===== src/rtl/alu_muldiv_sequencer.sv =====
// Multi-cycle MUL/DIVU/REMU sequencer that borrows the shared execute-stage ALU
// for one shift-add (MUL) or restoring-divide step per clock.
module alu_muldiv_sequencer #(
    parameter int XLEN  = 32,
    parameter int CNT_W = 6
) (
    input  logic            clk,
    input  logic            rst_n,
    input  logic            start_valid,
    output logic            start_ready,
    input  logic [1:0]      op,
    input  logic [XLEN-1:0] src_a,
    input  logic [XLEN-1:0] src_b,
    output logic            res_valid,
    input  logic            res_ready,
    output logic [XLEN-1:0] result,
    output logic            busy,
    output logic [XLEN-1:0] alu_a,
    output logic [XLEN-1:0] alu_b,
    output logic [3:0]      alu_ctrl,
    input  logic [XLEN-1:0] alu_result
);

    localparam logic [1:0] OP_MUL  = 2'b00;
    localparam logic [1:0] OP_DIVU = 2'b01;
    localparam logic [1:0] OP_REMU = 2'b10;
    localparam logic [3:0] ALU_ADD = 4'b0010;
    localparam logic [3:0] ALU_SUB = 4'b0110;
    localparam logic [CNT_W-1:0] CNT_LAST = CNT_W'(XLEN - 1);

    typedef enum logic [1:0] {
        S_IDLE = 2'd0,
        S_RUN  = 2'd1,
        S_DONE = 2'd2
    } state_t;

    state_t state, state_nxt;

    logic [1:0]       op_q;
    logic [CNT_W-1:0] cnt;
    logic [XLEN-1:0]  divisor;
    logic [XLEN-1:0]  acc, mcand, mplier;
    logic [XLEN-1:0]  rem, quot;

    logic             accept;
    logic             is_div;
    logic             skip_run;
    logic [XLEN-1:0]  sh;
    logic             ge;

    assign accept   = start_valid && (state == S_IDLE);
    assign is_div   = (op == OP_DIVU) || (op == OP_REMU);
    // Reserved op and divide-by-zero finish without iterating.
    assign skip_run = (op == 2'b11) || (is_div && (src_b == '0));

    // Restoring-divide step; the 33-bit compare keeps rem's top bit that the shift drops.
    assign sh = {rem[XLEN-2:0], quot[XLEN-1]};
    assign ge = ({rem[XLEN-1], sh} >= {1'b0, divisor});

    // State register
    always_ff @(posedge clk or negedge rst_n) begin
        if (!rst_n) state <= S_IDLE;
        else        state <= state_nxt;
    end

    // Next-state logic
    always_comb begin
        state_nxt = state;
        case (state)
            S_IDLE: if (accept) state_nxt = skip_run ? S_DONE : S_RUN;
            S_RUN:  if (cnt == CNT_LAST) state_nxt = S_DONE;
            S_DONE: if (res_ready) state_nxt = S_IDLE;
            default: state_nxt = S_IDLE;
        endcase
    end

    // Output logic: ALU drive depends only on registered state.
    always_comb begin
        start_ready = (state == S_IDLE);
        res_valid   = (state == S_DONE);
        busy        = (state != S_IDLE);
        alu_a       = '0;
        alu_b       = '0;
        alu_ctrl    = 4'b0000;
        result      = '0;
        if (state == S_RUN) begin
            if (op_q == OP_MUL) begin
                alu_a    = acc;
                alu_b    = mcand;
                alu_ctrl = ALU_ADD;
            end else begin
                alu_a    = sh;
                alu_b    = divisor;
                alu_ctrl = ALU_SUB;
            end
        end
        if (state == S_DONE) begin
            case (op_q)
                OP_MUL:  result = acc;
                OP_DIVU: result = quot;
                OP_REMU: result = rem;
                default: result = '0;
            endcase
        end
    end

    // Datapath
    always_ff @(posedge clk or negedge rst_n) begin
        if (!rst_n) begin
            op_q    <= '0;
            cnt     <= '0;
            divisor <= '0;
            acc     <= '0;
            mcand   <= '0;
            mplier  <= '0;
            rem     <= '0;
            quot    <= '0;
        end else if (accept) begin
            op_q    <= op;
            cnt     <= '0;
            divisor <= src_b;
            acc     <= '0;
            mcand   <= src_a;
            mplier  <= src_b;
            rem     <= '0;
            quot    <= src_a;
            if (is_div && (src_b == '0)) begin
                quot <= '1;
                rem  <= src_a;
            end
        end else if (state == S_RUN) begin
            cnt <= cnt + 1'b1;
            if (op_q == OP_MUL) begin
                if (mplier[0]) acc <= alu_result;
                mcand  <= mcand << 1;
                mplier <= mplier >> 1;
            end else begin
                rem  <= ge ? alu_result : sh;
                quot <= {quot[XLEN-2:0], ge};
            end
        end
    end

endmodule


===== config.mk =====
export PLATFORM = asap7
export DESIGN_NAME = alu_muldiv_sequencer
export DESIGN_NICKNAME = d
export VERILOG_FILES = /design/src/rtl/alu_muldiv_sequencer.sv
export SDC_FILE = /design/constraint.sdc
export NUM_CORES = 1
export LEC_CHECK = 0
export ABC_AREA = 1
export BUFFER_PORTS_ARGS = -buffer_cell BUFx2_ASAP7_75t_R
export CAP_MARGIN = 20
export CORE_ASPECT_RATIO = 0.9
export CORE_MARGIN = 2
export CORE_UTILIZATION = 55
export CORNER = WC
export DETAILED_ROUTE_END_ITERATION = 6
export HOLD_SLACK_MARGIN = 8.0
export PLACE_DENSITY = 0.82
export SETUP_SLACK_MARGIN = 40.0
export SLEW_MARGIN = 10
export SYNTH_ARGS = -nofsm -noshare
export SYNTH_HDL_FRONTEND = slang
export SYNTH_SLANG_ARGS = --single-unit

===== constraint.sdc =====
# times in ps, capacitances in fF
create_clock -name clk -period 830 [get_ports clk]
set_input_delay 166 -clock clk [delete_from_list [all_inputs] [get_ports clk]]
set_output_delay 166 -clock clk [all_outputs]
set_load 2 [all_outputs]

==> metrics.cfg, run 1 <==
[floorplan]
die_area_um2 = 533.2
io_pins = 205
fp-row-count = 66
die_x_um = 24.12
core_area_um2 = 357.0
initial_utilization = 0.5613
die_y_um = 22.11

[sta]
period_share = 0.9283
period_minus_slack_ps = 770.5
clock_skew_ps = 10.54
max_freq_mhz = 1298
fin_setup_tns_ps = 0
worst_hold_slack_ps = 32.96
relSlewSlack = 0.2570
worst_pin_slew_ps = 237.8
rsz0062_at_grt = no
setup_slack_ps = 59.51
setup_viol = 0
report.final.slew_viol_count = 0
hold_violations = 0

[cells_and_area]
fin_area_um2 = 222.5
final_cell_mix = INVx1 (242), BUFx2 (221), DFFASRHQNx1 (202), TIEHIx1 (202), AOI21x1 (106)
fin_nets = 1883
antenna_cells = 0
area_delta_synth_final_pct = 11.03
drive_above_1_share = 0.2718
final_common_cell = INVx1

[logic_synthesis]
synth.cell_area_um2 = 200.4
syn_inst = 1502
synth_ff_type = DFFASRHQNx1
async_flop_share = 1.000
postSynthAreaPerCell_um2 = 0.1334
yosys_warnings = 1
ys_ff_latch = 202
synth-seq-area-share = 0.3821
yosysUniqueCellTypes = 37

[setup_path]
critical_path_class = reg -> out
critical_path.slowest_cell = DFFASRHQNx1
cpLargestDelayFamily = buffers and inverters
crit_path_start_kind = flip-flop
crit_top_cell = NOR2x2
arrival_ps = 604
worst-path-buf-inv = 3
path_cells = NOR2x2 > INVx2 > NOR2x2 > BUFx5 > AO32x1 > BUFx2
required_ps = 664
cpPeakStageDelay_ps = 117
cp_max_fo = 30
worstSetupEndpointType = output pin

[global_routing]
grt_max_degree = 68
grt_usage = 0.1221
grt_pass1_wl_um = 8274
grt_pass1_vias = 13897
grt.overflow.total = 0

[cts]
cts_buffer_depth = 3
root_buffer = BUFx4
cts_tree = built
path_clk_slew_ps = 24
insertion_delay_ps = 148
cts-htree-levels = 1
cts_sinks = 202
cts-buffers-inserted = 27

[min_path]
worst_hold_path_type = in -> async

[run]
cap_violations = 0

[place]
hpwl_um = 3988
dpl_cell_area_um2 = 214.5
gp_congestion = 0.6181
portBuffers = 202
preCtsSetupSlack_ps = 152.6

[drt]
via_per_inst = 8.216
vias = 15866
wl_per_cell_um = 2.882
wl_um = 5566
drt_iter0_markers = 544
antenna_left = 0
drc = 0
first_pass_iters = 5

[power_and_ir_drop]
powerDensity_nw_per_um2 = 7302
leakage_nw = 2139
finalPower_mw = 1.625
irDropWorstVdd_uv = 2850

[run_status]
outcome = finished, final reports clean

[state kept, by name, summed over array words and instances, names as in the netlist]
signal and count:
divisor 32, rem 32, state 2, acc 32, cnt 6, mplier 32
quot 32, mcand 32, op_q 2
[final timing paths]
| kind | cells past startpoint | endpoint | slack (ps) | startpoint |
|---|---|---|---|---|
| max | 6 | alu_a[21] | 60 | state[0] |
| min | 1 | mcand[7] | 33 | rst_n |
| max reg2reg | 11 | rem[24] | 175 | rem[14] |
| min reg2reg | 1 | mcand[2] | 84 | mcand[2] |
| max in group asynchronous | 2 | rem[15] | 591 | rst_n |
| min in group clk | 2 | state[1] | 33 | res_ready |
[cells in the mapped netlist (3+ instances only)]
master	count	share of area
INVx1	246	0.054
DFFASRHQNx1	202	0.38
BUFx2	166	0.060
AOI21x1	106	0.062
AND3x1	98	0.043
OA21x2	96	0.049
AO21x1	74	0.032
AO32x1	67	0.039
NOR2x1	66	0.029
OAI21x1	43	0.025
AND2x2	38	0.017
AOI22x1	36	0.026
NOR3x1	34	0.027
OAI22x1	34	0.025
AO22x1	33	0.022
AO221x1	31	0.023
NAND2x1	24	0.010
NOR2x2	13	0.0095
INVx2	11	0.0032
XOR2x2	10	0.0080
BUFx12f	9	0.012
BUFx6f	9	0.0065
XNOR2x2	9	0.0072
MAJx2	8	0.0052
OR4x1	8	0.0041
NAND2x2	7	0.0051
XOR2x1	6	0.0052
BUFx3	4	0.0017
BUFx4	3	0.0015
[power by group]
| part | leakage [nW] | internal [mW] | switching, mW |
|---|---|---|---|
| logic | 1530 | 0.382 | 0.535 |
| registers | 467 | 0.377 | 0.111 |
| clock network | 138 | 0.133 | 0.0849 |
[worst register-to-register path, stage by stage (launching register included)]
cell,delay (ps)
DFFASRHQNx1,132
XOR2x2,75
NOR2x2,23
NAND2x2,32
NOR2x2,34
NAND3x1,35
OAI21x1,26
NOR2x2,104
BUFx2,100
AOI21x1,31
OAI21x1,32
AOI21x1,19
[through the flow]
step                      utilization  cells
after floorplan                     -   1704
after global placement         0.6009   1880
after detailed placement       0.6009   1880
after CTS                      0.6222   1927
after global routing           0.6232   1931
final                          0.6232   1931
[cell families (layout without fill, tap and decap cells)]
family,count (synthesis),after routing,share of synthesized area
fa+ha+maj,8,8,0.005239
flops,202,202,0.3821
simple gates,294,294,0.1485
other cells,2,204,0.0004366
buf+inv,449,544,0.1395
compound gates,520,520,0.3020
xor+xnor,27,27,0.02219
[area by class of cell]
class | count | area (µm²)
clock buffers | 47 | 7.436
fillers | 1827 | 134.5
inverters | 257 | 11.49
multi-input cells | 849 | 95.97
flip-flops and latches | 202 | 76.57
well taps | 132 | 3.849
tie cells | 204 | 8.923
repair buffers | 240 | 18.25
[what timing repair did]
item,CTS,global route
hold buffers,0,0
hold endpoints to repair,0,0
setup buffers,0,4
setup endpoints to repair,75,47
gates resized for setup,4,2
[per-layer routing]
| metal | global-route usage | vias up | wire (µm) |
|---|---|---|---|
| M1 | - | 5395 | - |
| M2 | 0.2772 | 8495 | 1657 |
| M3 | 0.2474 | 1751 | 2647 |
| M4 | 0.04166 | 219 | 1009 |
| M5 | 0.02798 | 6 | 239 |
| M6 | 0.002858 | 0 | 12 |
| M7 | 0 | - | 0 |
(Power assumes the default switching activity.)
==> run 2: changes to the inputs <==
--- a/config.mk
+++ b/config.mk
@@ -6,15 +6,15 @@
 export NUM_CORES = 1
 export LEC_CHECK = 0
 export ABC_AREA = 1
-export BUFFER_PORTS_ARGS = -buffer_cell BUFx2_ASAP7_75t_R
 export CAP_MARGIN = 20
 export CORE_ASPECT_RATIO = 0.9
 export CORE_MARGIN = 2
 export CORE_UTILIZATION = 55
 export CORNER = WC
 export DETAILED_ROUTE_END_ITERATION = 6
+export DONT_BUFFER_PORTS = 1
 export HOLD_SLACK_MARGIN = 8.0
-export PLACE_DENSITY = 0.82
+export PLACE_DENSITY_LB_ADDON = 0.3
 export SETUP_SLACK_MARGIN = 40.0
 export SLEW_MARGIN = 10
 export SYNTH_ARGS = -nofsm -noshare
==> metrics.cfg, run 2 (synthesis gave the netlist of run 1 again) <==
[setup_path]
critical_path_class = reg -> out
cpLargestDelayFamily = buffers and inverters
path_cells = BUFx2 > NOR2x2 > BUFx6f > OA21x2
arrival_ps = 597  ; -8 ps
cpPeakStageDelay_ps = 120  ; +2 ps
required_ps = 664  ; about the same
worstSetupEndpointType = output pin
crit_path_start_kind = flip-flop
cp_max_fo = 35  ; +17%
worst-path-buf-inv = 2  ; -1
critical_path.slowest_cell = NOR2x2

[power_and_ir_drop]
intPower_mw = 0.8374  ; -6.1%
p_sw_frac = 0.4582  ; +0.008342
irDropWorstVdd_uv = 3419  ; +20%
pwr-share-comb = 0.562  ; -0.003
powerDensity_nw_per_um2 = 7463  ; +2.2%
leakage_nw = 1851  ; -13%
finalPower_mw = 1.549  ; -4.6%
power_switching_mw = 0.7098  ; -2.9%
pwr-share-seq = 0.314  ; +0.013
clkPwrFrac = 0.124  ; -0.010

[sta]
rsz0062_at_grt = no
max_freq_mhz = 1311  ; +0.99%
worst_pin_slew_ps = 269.4  ; +31.62 ps
period_share = 0.9192  ; -0.009089
clock_skew_ps = 12.13  ; +1.594 ps
fin_setup_tns_ps = 0  ; unchanged
relSlewSlack = 0.1582  ; -0.09882
setup_slack_ps = 67.05  ; +7.544 ps
hold_violations = 0  ; unchanged
worst_hold_slack_ps = 22.99  ; -9.964 ps
report.final.slew_viol_count = 0  ; unchanged
period_minus_slack_ps = 762.9  ; -7.544 ps
setup_viol = 0  ; unchanged

[cells_and_area]
final_common_cell = INVx1
antenna_cells = 0  ; unchanged
final_cell_mix = INVx1 (242), DFFASRHQNx1 (202), TIEHIx1 (202)
area_delta_synth_final_pct = 3.580
fin_nets = 1684  ; -11%
final_cells = 1727  ; -11%
drive_above_1_share = 0.1781  ; -0.09376

[floorplan]
die_y_um = 22.11  ; unchanged
core_area_um2 = 357.0  ; unchanged
initial_utilization = 0.5613  ; unchanged
fp-row-count = 66  ; unchanged
die_area_um2 = 533.2  ; unchanged
die_x_um = 24.12  ; unchanged
io_pins = 205  ; unchanged

[drt]
via_per_inst = 8.535  ; +3.9%
drt_iter0_markers = 417  ; -23%
wl_per_cell_um = 3.147  ; +9.2%
vias = 14740  ; -7.1%
first_pass_iters = 5  ; unchanged
antenna_left = 0  ; unchanged
drc = 0  ; unchanged
wl_um = 5435  ; -2.4%

[cts]
cts_buffer_depth = 3  ; unchanged
cts_tree = built
cts-buffers-inserted = 28  ; +3.7%
path_clk_slew_ps = 23  ; about the same
cts_sinks = 202  ; unchanged
insertion_delay_ps = 149  ; +2 ps
cts-htree-levels = 1  ; unchanged
root_buffer = BUFx4

[global_routing]
grt_max_degree = 166  ; +140%
grt.overflow.total = 0  ; unchanged
grt_usage = 0.1185  ; -0.003603
grt_pass1_vias = 12784  ; -8.0%
grt_pass1_wl_um = 7916  ; -4.3%

[run]
cap_violations = 0  ; unchanged

[run_status]
outcome = finished, final reports clean

[place]
hpwl_um = 3833  ; -3.9%
gp_congestion = 0.5782  ; -6.5%
preCtsSetupSlack_ps = 166.7  ; +14.10 ps
dp.cells = 1677  ; -11%
portBuffers = 0  ; -100%

[min_path]
worst_hold_path_type = in -> reg

run 2: cell count changes in the layout (fill, tap and decap cells not counted), sizes merged:
cell,before,now
BUF,287,82
INV,257,258
run 2: final timing paths:
check,slack [ps],end,cells after the start,from
worst min-delay path,23,op_q[0],1,op[0]
worst max-delay path,67,result[30],4,state[1]
min in group asynchronous,29,rem[30],1,rst_n
worst max register to register,161,rem[21],6,state[1]
worst min register to register,85,mcand[2],1,mcand[2]
max in group asynchronous,672,acc[31],3,rst_n
run 2: area by class of cell:
| type | count | area, µm² |
|---|---|---|
| tie cells | 204 | 8.923 |
| fillers | 1888 | 149.4 |
| inverters | 257 | 11.49 |
| flip-flops and latches | 202 | 76.57 |
| clock buffers | 42 | 6.240 |
| clock inverters | 1 | 0.08748 |
| well taps | 132 | 3.849 |
| multi-input cells | 849 | 95.97 |
| repair buffers | 40 | 4.432 |
run 2: through the flow:
stage	area, µm²	util
after CTS	206.4	0.5781
final	207.6	0.5814
after global placement	199.6	0.5591
after floorplan	209.2	-
after global routing	207.6	0.5814
after detailed placement	199.6	0.5591
run 2: power groups by stage:
stage,combinational [mW],clock (mW),sequential [mW]
6_report,0.871,0.192,0.486
5_1_grt,0.910,0.202,0.493
4_1_cts,0.862,0.193,0.487
3_5_place_dp,0.855,0,0.490
3_3_place_gp,0.844,0,0.489
2_1_floorplan,0.833,0,0.461
run 2: metal layers:
| layer | vias to the layer above | global-route usage | routed length, µm |
|---|---|---|---|
| M1 | 4992 | - | - |
| M3 | 1490 | 0.2255 | 2464 |
| M6 | 0 | 0 | 0 |
| M5 | 0 | 0.03481 | 296 |
| M4 | 208 | 0.05415 | 978 |
| M7 | - | 0 | 0 |
| M2 | 8050 | 0.2684 | 1695 |
run 2: repair_timing:
action / in CTS / in global routing
hold buffers: 3 / 1
endpoints found under the hold margin: 166 / 18
setup endpoints to repair: 27 / 74
setup buffers: 0 / 1
